## src/rtl/mul_product_accumulator_pkg.sv

```systemverilog
// Shared constants and FSM encoding for the product accumulator.
// Holds the multiplier product width and the IDLE/ACC/HOLD state values.
package mul_product_accumulator_pkg;

    localparam int PRODUCT_W = 16;

    typedef enum logic [1:0] {
        IDLE = 2'd0,
        ACC  = 2'd1,
        HOLD = 2'd2
    } state_e;

    // Counter width able to hold the value burst_len itself.
    function automatic int cnt_width(input int burst_len);
        return $clog2(burst_len + 1);
    endfunction

endpackage

```

## src/rtl/mul_product_accumulator_acc_adder.sv

```systemverilog
// Stateless ACC_W-bit unsigned adder with carry out for the accumulator.
// With `SATURATE_EN defined a carrying add clamps the sum to all-ones; otherwise it wraps.
module acc_adder
    import mul_product_accumulator_pkg::*;
#(
    parameter int ACC_W = 24
) (
    input  logic [ACC_W-1:0] a,
    input  logic [ACC_W-1:0] b,
    output logic [ACC_W-1:0] sum,
    output logic             carry
);

    logic [ACC_W:0] wide_sum;

    always_comb begin
        wide_sum = {1'b0, a} + {1'b0, b};
        carry    = wide_sum[ACC_W];
`ifdef SATURATE_EN
        sum = carry ? {ACC_W{1'b1}} : wide_sum[ACC_W-1:0];
`else
        sum = wide_sum[ACC_W-1:0];
`endif
    end

endmodule

```

## src/rtl/mul_product_accumulator.sv

```systemverilog
// Sums each group of BURST_LEN products into one ACC_W-bit result with a sticky carry flag.
// Saturating adds are selected by defining `SATURATE_EN (see acc_adder).
module mul_product_accumulator
    import mul_product_accumulator_pkg::*;
#(
    parameter int DATA_W    = PRODUCT_W,
    parameter int ACC_W     = 24,
    parameter int BURST_LEN = 4
) (
    input  logic              clk,
    input  logic              rst_n,
    input  logic              clear,
    input  logic              in_valid,
    output logic              in_ready,
    input  logic [DATA_W-1:0] in_data,
    output logic              out_valid,
    input  logic              out_ready,
    output logic [ACC_W-1:0]  out_data,
    output logic              out_ovf
);

    localparam int               CNT_W    = cnt_width(BURST_LEN);
    localparam logic [CNT_W-1:0] LAST_CNT = CNT_W'(BURST_LEN);

    state_e             state_q, state_d;
    logic [ACC_W-1:0]   acc_q, acc_d;
    logic [CNT_W-1:0]   cnt_q, cnt_d;
    logic               ovf_q, ovf_d;

    logic               beat;
    logic [ACC_W-1:0]   data_ext;
    logic [ACC_W-1:0]   add_sum;
    logic               add_carry;
    logic [CNT_W-1:0]   cnt_inc;

    assign data_ext = ACC_W'(in_data);
    assign cnt_inc  = cnt_q + CNT_W'(1);
    // clear also drops any product offered in the same cycle
    assign beat     = in_valid && in_ready && !clear;

    acc_adder #(
        .ACC_W (ACC_W)
    ) u_adder (
        .a     (acc_q),
        .b     (data_ext),
        .sum   (add_sum),
        .carry (add_carry)
    );

    always_ff @(posedge clk or negedge rst_n) begin
        if (!rst_n) begin
            state_q <= IDLE;
            acc_q   <= '0;
            cnt_q   <= '0;
            ovf_q   <= 1'b0;
        end else begin
            state_q <= state_d;
            acc_q   <= acc_d;
            cnt_q   <= cnt_d;
            ovf_q   <= ovf_d;
        end
    end

    always_comb begin
        state_d = state_q;
        acc_d   = acc_q;
        cnt_d   = cnt_q;
        ovf_d   = ovf_q;
        if (clear) begin
            state_d = IDLE;
            acc_d   = '0;
            cnt_d   = '0;
            ovf_d   = 1'b0;
        end else begin
            case (state_q)
                IDLE: begin
                    if (beat) begin
                        acc_d   = data_ext;
                        cnt_d   = CNT_W'(1);
                        ovf_d   = 1'b0;
                        state_d = (BURST_LEN == 1) ? HOLD : ACC;
                    end
                end
                ACC: begin
                    if (beat) begin
                        acc_d = add_sum;
                        ovf_d = ovf_q | add_carry;
                        cnt_d = cnt_inc;
                        if (cnt_inc == LAST_CNT) begin
                            state_d = HOLD;
                        end
                    end
                end
                HOLD: begin
                    // result stays frozen until the consumer takes it
                    if (out_ready) begin
                        state_d = IDLE;
                        cnt_d   = '0;
                    end
                end
                default: begin
                    state_d = IDLE;
                end
            endcase
        end
    end

    // Outputs come straight from registers, so out_ready never reaches in_ready.
    always_comb begin
        in_ready  = (state_q != HOLD);
        out_valid = (state_q == HOLD);
        out_data  = acc_q;
        out_ovf   = ovf_q;
    end

endmodule

```

## config.mk

```make
export PLATFORM = asap7
export DESIGN_NAME = mul_product_accumulator
export DESIGN_NICKNAME = d
export VERILOG_FILES = /design/src/rtl/mul_product_accumulator_pkg.sv /design/src/rtl/mul_product_accumulator_acc_adder.sv /design/src/rtl/mul_product_accumulator.sv
export SDC_FILE = /design/constraint.sdc
export NUM_CORES = 1
export LEC_CHECK = 0
export BUFFER_PORTS_ARGS = -buffer_cell BUFx2_ASAP7_75t_R
export CORE_MARGIN = 1.5
export CORE_UTILIZATION = 30
export CORNER = TC
export CTS_BUF_LIST = BUFx16f_ASAP7_75t_R
export CTS_CLUSTER_DIAMETER = 40
export CTS_CLUSTER_SIZE = 30
export DETAILED_ROUTE_END_ITERATION = 12
export SYNTH_ARGS = -nofsm -noshare
export SYNTH_HDL_FRONTEND = slang
export SYNTH_SLANG_ARGS = --single-unit
```

## constraint.sdc

```tcl
# times in ps, capacitances in fF
create_clock -name clk -period 720 [get_ports clk]
set_input_delay 144 -clock clk [delete_from_list [all_inputs] [get_ports clk]]
set_output_delay 144 -clock clk [all_outputs]
set_load 0.5 [all_outputs]
```

# After elaboration in Yosys (flattened, before gate mapping)
# Index checks and enable logic that the tools add are counted.
[word_totals]
out_inout_bits = 27
rom_bits = 0
n_memories = 0
latchBits = 0
ramBits = 0
in_bits = 21
reg_bits = 30
[op_classes]
shifts = 0
bitwise = 1
n_addsub = 2
mul = 0
muxes = 19
n_div = 0
order_cmp = 0
reduce_logical = 9
n_eq_ne = 8
[ops]
columns = ["operator", "count"]
rows = [
  ["$mux W24", 3],
  ["$pmux W24 S2", 1],
  ["$add A24 B16 Y25", 1],
  ["$mux W3", 4],
  ["$mux W2", 5],
  ["$ne A3 B3 Y1 const B", 3],
  ["$pmux W3 S3", 1],
  ["$reduce_and A4 Y1", 2],
  ["$pmux W2 S3", 1],
  ["$reduce_bool A4 Y1", 1],
  ["$add A3 B1 Y3 const B", 1],
  ["$eq A3 B3 Y1 const B", 1],
  ["$mux W1", 3],
  ["$ne A3 B2 Y1 const B", 1],
  ["$reduce_and A3 Y1", 1],
  ["$reduce_bool A3 Y1", 1],
  ["$eq A2 B1 Y1 const B", 1],
  ["$eq A2 B2 Y1 const B", 1],
  ["$logic_and A1 B1 Y1", 2],
  ["$logic_not A2 Y1", 1],
  ["$ne A2 B2 Y1 const B", 1],
  ["$pmux W1 S2", 1],
  ["$logic_not A1 Y1", 1],
  ["$or A1 B1 Y1", 1],
]

# Longest topological paths before layout
# Gate-level depths: netlist of the first run.
[depth]
word_depth = 6
mapped_depth = 11
mapped_depth_nobuf = 11

# Cells and area by module
# A second synthesis of the first run with hierarchy kept.
[hier_totals]
hier_cells = 327
hier_area_um2 = 42.719
[modules_own_cells]
columns = ["mod", "instances", "seq_area_each_um2", "area_per_inst_um2", "cells_per_inst"]
rows = [
  ["mul_product_accumulator", 1, 11.372, 22.409, 158],
  ["acc_adder", 1, 0.000, 20.310, 169],
]

# Least setup slack after synthesis of the first run
# OpenSTA, ideal clock, no wires.
[synth_timing]
path_kind = "input -> register"
from = "input in_data[0]"
to = "register acc_q[22], in the netlist out_data[22]"
path_stages = 10
required_time_ps = 691.9
path_slack_ps = 282.7
setup_ps = 28.1
arrival_time_ps = 409.1
cell_sequence = "AND2x2 -> FAx1 -> INVx1 -> MAJx2 -> MAJx2 -> AO21x1 -> AND5x1 -> OA211x2 -> OA21x2 -> OAI21x1"
[synth_between]
elab_chain_len = 4
[synth_lines]
columns = ["element", "line", "text"]
rows = [
  ["start, declared", "mul_product_accumulator.sv:15", "input logic [DATA_W-1:0] in_data,"],
  ["$add A24 B16 Y25", "mul_product_accumulator_acc_adder.sv:17", "wide_sum = {1'b0, a} + {1'b0, b};"],
  ["$mux W24", "mul_product_accumulator.sv:85", "if (beat) begin"],
  ["$pmux W24 S2", "mul_product_accumulator.sv:75", "case (state_q)"],
  ["$mux W24", "mul_product_accumulator.sv:69", "if (clear) begin"],
  ["end signal, assigned", "mul_product_accumulator.sv:53", "acc_q <= '0;"],
  ["end signal, assigned", "mul_product_accumulator.sv:58", "acc_q <= acc_d;"],
  ["end, declared", "mul_product_accumulator.sv:26", "logic [ACC_W-1:0] acc_q, acc_d;"],
]
# No other way between the ends. The select of a mux whose other input is x is not followed.
# A chain may end at the register's enable or synchronous reset.

# Worst setup path in the final report of the first run
[layout_timing]
from = "input in_data[0]"
to = "register acc_q[20], in the netlist out_data[20]"
# The elaborated chain is that of the path after synthesis.

==> run_results.csv, run 1 <==
group,metric,value,unit
detailed_routing,viasPerCell,7.030,
placement,gp_congestion,0.5249,
sta,post-route-period-util,61.11,%
sta,layout_min_cycle_time,440.0,ps
floorplan,start_util,31.03,%
clock_network,cts_resized,0,
sta,hold_violations,0,
finish,layout-drive-gt1-share,36.50,%
critical_path,arrival,460,ps
power,peakVddDrop,1.671,mV
power,powerDensity,4764,nW/um^2
clock_network,cts-buffers-inserted,5,
sta,slew_viol_final,0,
critical_path,end_kind,"register",
clock_network,cts_max_level,2,
sta,finClkSkew,2.342,ps
finish,diodes,0,
floorplan,die_area,223.3,sq um
status,status,"completed",
detailed_routing,dr.pass1.iters,4,
global_routing,grt_pass1_wl,1.582,mm
power,p_leak,0.03738,uW
clock_network,cts.clk_slew.worst_paths,10,ps
synthesis,yosysUniqueCellTypes,40,
finish,final_common_cell,"BUFx2",
global_routing,grt_max_degree,31,
synthesis,netlist_area,42.79,sq um
placement,dp_hpwl,757.1,um
synthesis,synth_top_cell_by_area,"DFFASRHQNx1",
detailed_routing,wl_per_cell,2.028,um
sta,fin_tns_setup,0,ps
sta,relSlewSlack,53.37,%
critical_path,cp-start-kind,"primary input",
detailed_routing,drt_wl_total,1.008,mm
floorplan,chipWidth,14.94,um
clock_network,cts_tree,"built",
critical_path,cp.required,740,ps
synthesis,ys.warnings.count,1,
finish,stdcell_count,497,
synthesis,ys_seq_elements,30,
global_routing,grt_pass1_vias,3137,
sta,fmax,2273,MHz
floorplan,die_h,14.94,um
job,max-cap-violations,0,
floorplan,num_rows,43,
synthesis,synth-seq-area-share,26.58,%
synthesis,synthCells,340,
clock_network,post-cts-setup-buffers,0,
global_routing,overflow,0,
detailed_routing,drtAntennaViolNets,0,
placement,dp.cells,489,
placement,portBuffers,47,
critical_path,crit_fanout,7,
floorplan,pin_count,48,
detailed_routing,vias,3494,
clock_network,ctsLongestPathBuffers,2,
synthesis,synth.avg_cell_area,0.1259,sq um
floorplan,core,137.9,sq um
finish,syn2layout_area_growth,18.81,%
clock_network,clock_sinks,30,
synthesis,yosys-top-cells-area,"DFFASRHQNx1 27%, XNOR2x2 9.4%, AND2x2 5.7%",
sta,setup_violations,0,
clock_network,insertion_delay,40,ps
finish,layout_common_cells,"47 x BUFx2, 40 x INVx1, 30 x DFFASRHQNx1, 30 x TIEHIx1, 28 x AND2x2",
sta,rsz0062_at_grt,"no",
detailed_routing,drc,0,
clock_network,clock-root-buffer,"BUFx16f",
min_path,min_path_type,"register to register",
detailed_routing,first_iter_violations,80,
sta,worst_pin_slew,149.2,ps
synthesis,yosysTopAreaCellShare,26.58,%
global_routing,track_usage,5.352,%
clock_network,holdBufCountCts,0,
finish,final_nets,432,
critical_path,crit_type,"primary input to register",
[metrics by stage]
| step | power [uW] | hold slack (ps) | setup WS, ps | cell area, sq um | util, % |
|---|---|---|---|---|---|
| 2_1_floorplan | 148.1 | 54.69 | 282.7 | 44.06 | - |
| 3_3_place_gp | 167.3 | 57.15 | 243.0 | 49.03 | 35.55 |
| 3_5_place_dp | 167.8 | 56.54 | 238.5 | 49.03 | 35.55 |
| 4_1_cts | 243.0 | 57.68 | 281.0 | 50.84 | 36.86 |
| 5_1_grt | 251.8 | 58.81 | 272.2 | 50.84 | 36.86 |
| 6_report | 242.2 | 58.29 | 280.0 | 50.84 | 36.86 |
[power by group]
group | internal [uW] | switching [uW]
clock network | 49.2 | 25.5
logic | 53.9 | 59.5
registers | 43.6 | 10.4
total | 147 | 95.4
[Yosys cell counts]
master       instances
AND2x2              28
AND3x1              20
AND4x1               3
AND5x1               1
AO211x2              1
AO21x1              25
AO221x1              3
AO222x2              1
AO22x1              11
AO31x2               1
AO32x1              10
AOI211x1             7
AOI21x1              3
AOI221x1             2
AOI22x1              1
BUFx2               12
BUFx3                1
DFFASRHQNx1         30
FAx1                 1
INVx1               40
INVx2                4
INVx4                1
MAJx2                6
NAND2x1             22
NAND3x1              2
NOR2x1              13
OA211x2             13
OA21x2               8
OA222x2              1
OA22x2               1
OA31x2               2
OAI21x1             11
OAI22x1              4
OR2x2                3
OR3x1               15
OR4x1                5
OR5x1                1
TIEHIx1              1
XNOR2x1              1
XNOR2x2             25
[flip-flops by register name, indices dropped and copies added (netlist names)]
register / flops
out_data: 24
cnt_q: 3
state_q: 2
out_ovf: 1
[layer usage]
| layer | routed length (um) | global-route usage, % | vias up |
|---|---|---|---|
| M6 | 0 | 0 | 0 |
| M7 | 0 | 0 | - |
| M5 | 29 | 1.304 | 0 |
| M4 | 77 | 1.783 | 26 |
| M2 | 448 | 13.40 | 1995 |
| M3 | 453 | 9.648 | 159 |
| M1 | - | - | 1314 |
[cell type report]
type,count,area (sq um)
clock inverters,3,0.2041
clock buffers,5,1.604
fillers,685,87.09
flip-flops and latches,30,11.37
well taps,86,2.508
repair buffers,47,3.426
tie cells,30,1.312
inverters,45,2.070
multi-input cells,251,28.34
[worst paths after layout]
path                              from            to  slack, ps  depth (start not counted)
setup / recovery            in_data[0]  out_data[20]        280                         11
hold / removal                cnt_q[2]      cnt_q[2]         58                          1
setup reg to reg           out_data[0]       out_ovf        324                         11
hold reg to reg               cnt_q[2]      cnt_q[2]         58                          1
max in group asynchronous        rst_n   out_data[7]        558                          1
min in group asynchronous        rst_n       out_ovf        129                          1
[cell families (layout without fill, tap and decap cells)]
| family | Yosys count | in the layout | share of synthesized area (%) |
|---|---|---|---|
| AND/OR/NAND/NOR | 113 | 113 | 23.85 |
| AO/OA/AOI/OAI | 105 | 105 | 30.29 |
| buffers and inverters | 58 | 100 | 7.087 |
| flip-flops | 30 | 30 | 26.58 |
| XOR/XNOR | 26 | 26 | 9.779 |
| adder cells (fa/ha/maj) | 7 | 7 | 2.317 |
| other | 1 | 30 | 0.1022 |
[worst max-delay path: stages]
cell and delay (ps):
BUFx2 20, AND2x2 23, FAx1 28, INVx1 17
MAJx2 32, MAJx2 31, AO21x1 38, AND5x1 38
OA21x2 34, NAND3x1 23, AND3x1 28
Note: power is estimated with default switching activity, not from simulation.
==> run 2, diff against run 1 <==
Clock period 720 ps to 390 ps, I/O delays scaled along.
==> run 2 against run 1 <==
Compared with the run above:
- first-iteration DRC count decreased by 15%
- clock skew increased by 0.15 ps
- clock-buffer cell count is the same
- global-route usage up 0.072 points
- total power up 86%
- non-clock buffer count grew 9
- via count down 0.57%
- cell area grew 1.6%
==> run_results.csv, run 2 (synthesis gave the netlist of run 1 again) <==
group,metric,value,unit
clock_network,post-cts-setup-buffers,0,
status,status,"completed",
clock_network,cts.clk_slew.worst_paths,10,ps
sta,finClkSkew,2.489,ps
floorplan,start_util,31.03,%
min_path,min_path_type,"register to register",
finish,final_common_cell,"BUFx2",
clock_network,cts-buffers-inserted,5,
finish,layout-drive-gt1-share,38.10,%
finish,diodes,0,
power,peakVddDrop,3.090,mV
sta,setup_violations,0,
placement,portBuffers,47,
power,powerDensity,8730,nW/um^2
sta,layout_min_cycle_time,375.9,ps
finish,largest_reg_flops,24,
clock_network,ctsLongestPathBuffers,2,
sta,finalHoldWorstSlack,57.70,ps
sta,worst_pin_slew,146.6,ps
floorplan,die_area,223.3,sq um
clock_network,cts_max_level,2,
sta,fmax,2660,MHz
placement,gp_congestion,0.5227,
clock_network,insertion_delay,40,ps
global_routing,grt_max_degree,31,
clock_network,cts_tree,"built",
finish,regArea,11.37,sq um
sta,slew_viol_final,0,
detailed_routing,vias,3474,
floorplan,num_rows,43,
detailed_routing,wl_per_cell,1.976,um
detailed_routing,dr.pass1.iters,4,
finish,multi_input_area,28.36,sq um
finish,layout_common_cells,"47 x BUFx2, 40 x INVx1, 30 x DFFASRHQNx1, 30 x TIEHIx1, 28 x AND2x2",
power,p_leak,0.03874,uW
global_routing,overflow,0,
floorplan,pin_count,48,
finish,fillers,697,
global_routing,grt_pass1_vias,3143,
global_routing,grt_pass1_wl,1.598,mm
sta,relSlewSlack,54.19,%
clock_network,clock-root-buffer,"BUFx16f",
detailed_routing,drt_wl_total,1.000,mm
critical_path,cp-start-kind,"register",
finish,syn2layout_area_growth,20.68,%
detailed_routing,viasPerCell,6.866,
sta,rsz0062_at_grt,"no",
global_routing,track_usage,5.424,%
critical_path,end_kind,"register",
detailed_routing,drtAntennaViolNets,0,
placement,dp_hpwl,774.1,um
clock_network,clock_sinks,30,
sta,post-route-period-util,96.38,%
floorplan,core,137.9,sq um
critical_path,arrival,397,ps
finish,final_nets,441,
detailed_routing,drc,0,
floorplan,chipWidth,14.94,um
finish,final_util,37.44,%
critical_path,crit_type,"register to register",
job,max-cap-violations,0,
sta,hold_violations,0,
detailed_routing,first_iter_violations,68,
critical_path,cp.required,411,ps
floorplan,die_h,14.94,um
critical_path,crit_fanout,7,
run 2: through the flow:
step / instances / total power, uW / setup TNS (ps) / instance area, sq um / setup slack (ps)
2_1_floorplan: 369 / 273.5 / 0 / 44.06 / 18.75
3_3_place_gp: 498 / 313.0 / -61.49 / 49.82 / -12.00
3_5_place_dp: 498 / 314.5 / -81.23 / 49.82 / -15.45
4_1_cts: 506 / 452.5 / 0 / 51.63 / 3.478
5_1_grt: 506 / 469.6 / 0 / 51.64 / 0.02201
6_report: 506 / 450.8 / 0 / 51.64 / 14.12
run 2: worst paths after layout:
kind	start	endpoint	slack, ps	cells after the start
worst max-delay path	out_data[0]	out_data[20]	14	11
worst min-delay path	cnt_q[2]	cnt_q[2]	58	1
worst max register to register	out_data[0]	out_data[20]	14	11
worst min register to register	cnt_q[2]	cnt_q[2]	58	1
max in group asynchronous	rst_n	out_data[7]	296	1
min in group asynchronous	rst_n	out_data[19]	60	1
run 2: cell type report:
class                      instances  share of cell area [%]
clock buffer                       5                   3.106
clock inverter                     3                  0.3953
inverter                          45                   4.009
multi-input combinational        251                   54.91
sequential                        30                   22.02
tap                               86                   4.856
tie                               30                   2.541
timing repair buffer              56                   8.159
run 2: where the power goes:
group	total, uW	internal (uW)	switching [uW]
Clock	138	90.9	46.9
Sequential	99.6	80.5	19.1
Combinational	213	103	110
Total	451	275	176
run 2: routing by layer:
layer  part of all wire, %  routed length, um  vias to the layer above  global-route usage [%]
M7                       0                  0                        -                       0
M6                       0                  0                        0                       0
M5                     2.6                 26                        0                   1.322
M4                     8.0                 80                       21                   1.905
M3                      45                449                      175                   9.782
M2                      44                444                     1946                   13.47
M1                       -                  -                     1332                       -
run 2: what timing repair did:
item,in CTS,in global routing
setup endpoints to repair,0,6
gates resized for setup,0,1
hold buffers,0,0
run 2: critical path, cell delays in order (launching register included):
cell and delay, ps:
DFFASRHQNx1 62, INVx2 11, AND2x2 23, FAx1 25, INVx1 17, MAJx2 32
MAJx2 31, AO21x2 35, AND5x1 32, OA21x2 35, NAND3x1 24, AND3x1 28
==> run 3, diff against run 2 <==
Settings changed: PLACE_DENSITY_LB_ADDON from default to 0.08.
==> run 3 against run 2 <==
Compared with the run above:
- die area stayed put
- first-iteration DRC count is 69% higher
- utilization is 0.54 points higher
- largest cell class unchanged
==> run_results.csv, run 3 (synthesis gave the netlist of run 1 again) <==
group,metric,value,unit
finish,final_util,37.98,%
sta,rsz0062_at_grt,"no",
floorplan,chipWidth,14.94,um
detailed_routing,drt_wl_total,1.064,mm
finish,final_common_cell,"BUFx2",
finish,syn2layout_area_growth,22.42,%
critical_path,critical_path.startpoint,"out_data[0]",
critical_path,cp.required,410,ps
clock_network,cts_tree,"built",
global_routing,overflow,0,
finish,fillers,737,
critical_path,path_cells,"INVx2 > AND2x4 > FAx1 > INVx1 > MAJx2 > MAJx2 > AO21x2 > BUFx3 > XNOR2x2 > AND2x2 > XNOR2x2 > OAI22x1",
sta,relSlewSlack,53.81,%
clock_network,clock-root-buffer,"BUFx16f",
critical_path,reg2reg_from,"out_data[0]",
critical_path,cp-start-kind,"register",
placement,gp_congestion,0.5161,
detailed_routing,drc,0,
clock_network,cts-buffers-inserted,5,
power,powerDensity,8688,nW/um^2
finish,layout-drive-gt1-share,39.20,%
global_routing,track_usage,5.844,%
status,status,"completed",
global_routing,grt_pass1_wl,1.678,mm
placement,dp_hpwl,811.1,um
floorplan,core,137.9,sq um
critical_path,r2r_end,"out_data[8]",
detailed_routing,m2Wirelength,490,um
placement,portBuffers,47,
clock_network,insertion_delay,41,ps
sta,layout_min_cycle_time,370.5,ps
sta,fin_tns_setup,0,ps
job,max-cap-violations,0,
critical_path,slowest_stage,"DFFASRHQNx1",
min_path,min_path_type,"register to register",
clock_network,clock_sinks,30,
floorplan,die_area,223.3,sq um
sta,post-route-period-util,94.99,%
floorplan,pin_count,48,
detailed_routing,viasPerCell,6.709,
clock_network,ctsLongestPathBuffers,2,
finish,diodes,0,
detailed_routing,vias,3435,
critical_path,reg2reg_slack,20,ps
power,p_leak,0.03986,uW
floorplan,num_rows,43,
placement,dpl_worst_slack,-17.53,ps
sta,worst_pin_slew,147.8,ps
critical_path,crit_path_max_incr_delay,62,ps
finish,largest_reg_flops,24,
critical_path,crit_end,"out_data[8]",
critical_path,end_kind,"register",
critical_path,arrival,390,ps
critical_path,crit_type,"register to register",
global_routing,grt_pass1_vias,3282,
detailed_routing,m4WireLength,70,um
sta,hold_violations,0,
clock_network,cts_max_level,2,
detailed_routing,wl_per_cell,2.078,um
floorplan,start_util,31.03,%
sta,setup_violations,0,
detailed_routing,dr.pass1.iters,4,
min_path,holdPathStages,1,
floorplan,die_h,14.94,um
critical_path,worst-path-buf-inv,3,
detailed_routing,drtAntennaViolNets,0,
critical_path,r2r_cells,12,
sta,fin_ws,19.52,ps
power,peakVddDrop,2.573,mV
clock_network,cts.clk_slew.worst_paths,10,ps
detailed_routing,first_iter_violations,115,
sta,slew_viol_final,0,
finish,final_nets,447,
critical_path,worst-path-stages,12,
sta,fmax,2699,MHz
sta,finClkSkew,2.325,ps
critical_path,crit_fanout,7,
detailed_routing,wl_m3,480,um
finish,layout_common_cells,"47 x BUFx2, 40 x INVx1, 30 x DFFASRHQNx1, 30 x TIEHIx1, 27 x AND2x2",
critical_path,critical_path.top_delay_family,"adder cells",
global_routing,grt_max_degree,31,
-- run 3: cell types whose count changed in the layout (fill, tap and decap cells not counted) --
| cell | change |
|---|---|
| AND5x2 | +1 |
| INVx4 | -1 |
| AND5x1 | -1 |
| AND2x2 | -1 |
| AND2x4 | +1 |
| BUFx3 | +6 |
| INVx3 | +1 |
-- run 3: how the worst min path moves through the flow --
stage | from | endpoint | slack (ps)
floorplan | cnt_q[2] | cnt_q[2] | 55
global placement | cnt_q[2] | cnt_q[2] | 57
detailed placement | cnt_q[2] | cnt_q[2] | 58
CTS | cnt_q[2] | cnt_q[2] | 58
global route | cnt_q[2] | cnt_q[2] | 60
finish | cnt_q[2] | cnt_q[2] | 58
-- run 3: layout make-up --
| class | count | area, sq um | share of cell area, % |
|---|---|---|---|
| Multi-Input combinational cell | 251 | 28.59 | 54.58 |
| Timing Repair Buffer | 62 | 4.739 | 9.045 |
| Tie cell | 30 | 1.312 | 2.505 |
| Inverter | 45 | 2.070 | 3.952 |
| Sequential cell | 30 | 11.37 | 21.71 |
| Clock buffer | 5 | 1.604 | 3.062 |
| Tap cell | 86 | 2.508 | 4.787 |
| Clock inverter | 3 | 0.1895 | 0.3618 |
-- run 3: worst reg2reg max path, stage delays in order, from the launching register on --
cell and delay, ps:
DFFASRHQNx1 62, INVx2 13, AND2x4 21, FAx1 26, INVx1 14, MAJx2 28, MAJx2 32, AO21x2 35
BUFx3 23, XNOR2x2 27, AND2x2 20, XNOR2x2 35, OAI22x1 14
-- run 3: metrics by stage --
step | std cells | hold WS [ps] | total power [uW] | area, sq um
6_report | 512 | 57.87 | 455.1 | 52.39
3_5_place_dp | 501 | 57.79 | 317.9 | 50.08
3_3_place_gp | 501 | 57.11 | 318.3 | 50.08
5_1_grt | 512 | 60.43 | 476.6 | 52.39
2_1_floorplan | 369 | 54.69 | 273.5 | 44.06
4_1_cts | 509 | 57.67 | 458.2 | 51.88
-- run 3: where the power goes --
| part | internal, uW | total, uW | switching, uW |
|---|---|---|---|
| registers | 80.5 | 99.8 | 19.2 |
| clock network | 90.6 | 137 | 46.7 |
| logic | 106 | 218 | 112 |
| total | 277 | 455 | 178 |
-- run 3: layer usage --
metal	part of all wire, %	GRT usage, %	up-vias
M1	-	-	1344
M2	46	14.15	1932
M3	45	10.79	133
M4	6.6	2.115	24
M5	2.2	1.485	2
M6	0	0	0
M7	0	0	-
-- run 3: what timing repair did --
item	CTS	global route
setup buffers	0	3
setup endpoints to repair	0	6
resized for setup	0	3
hold buffers	0	0
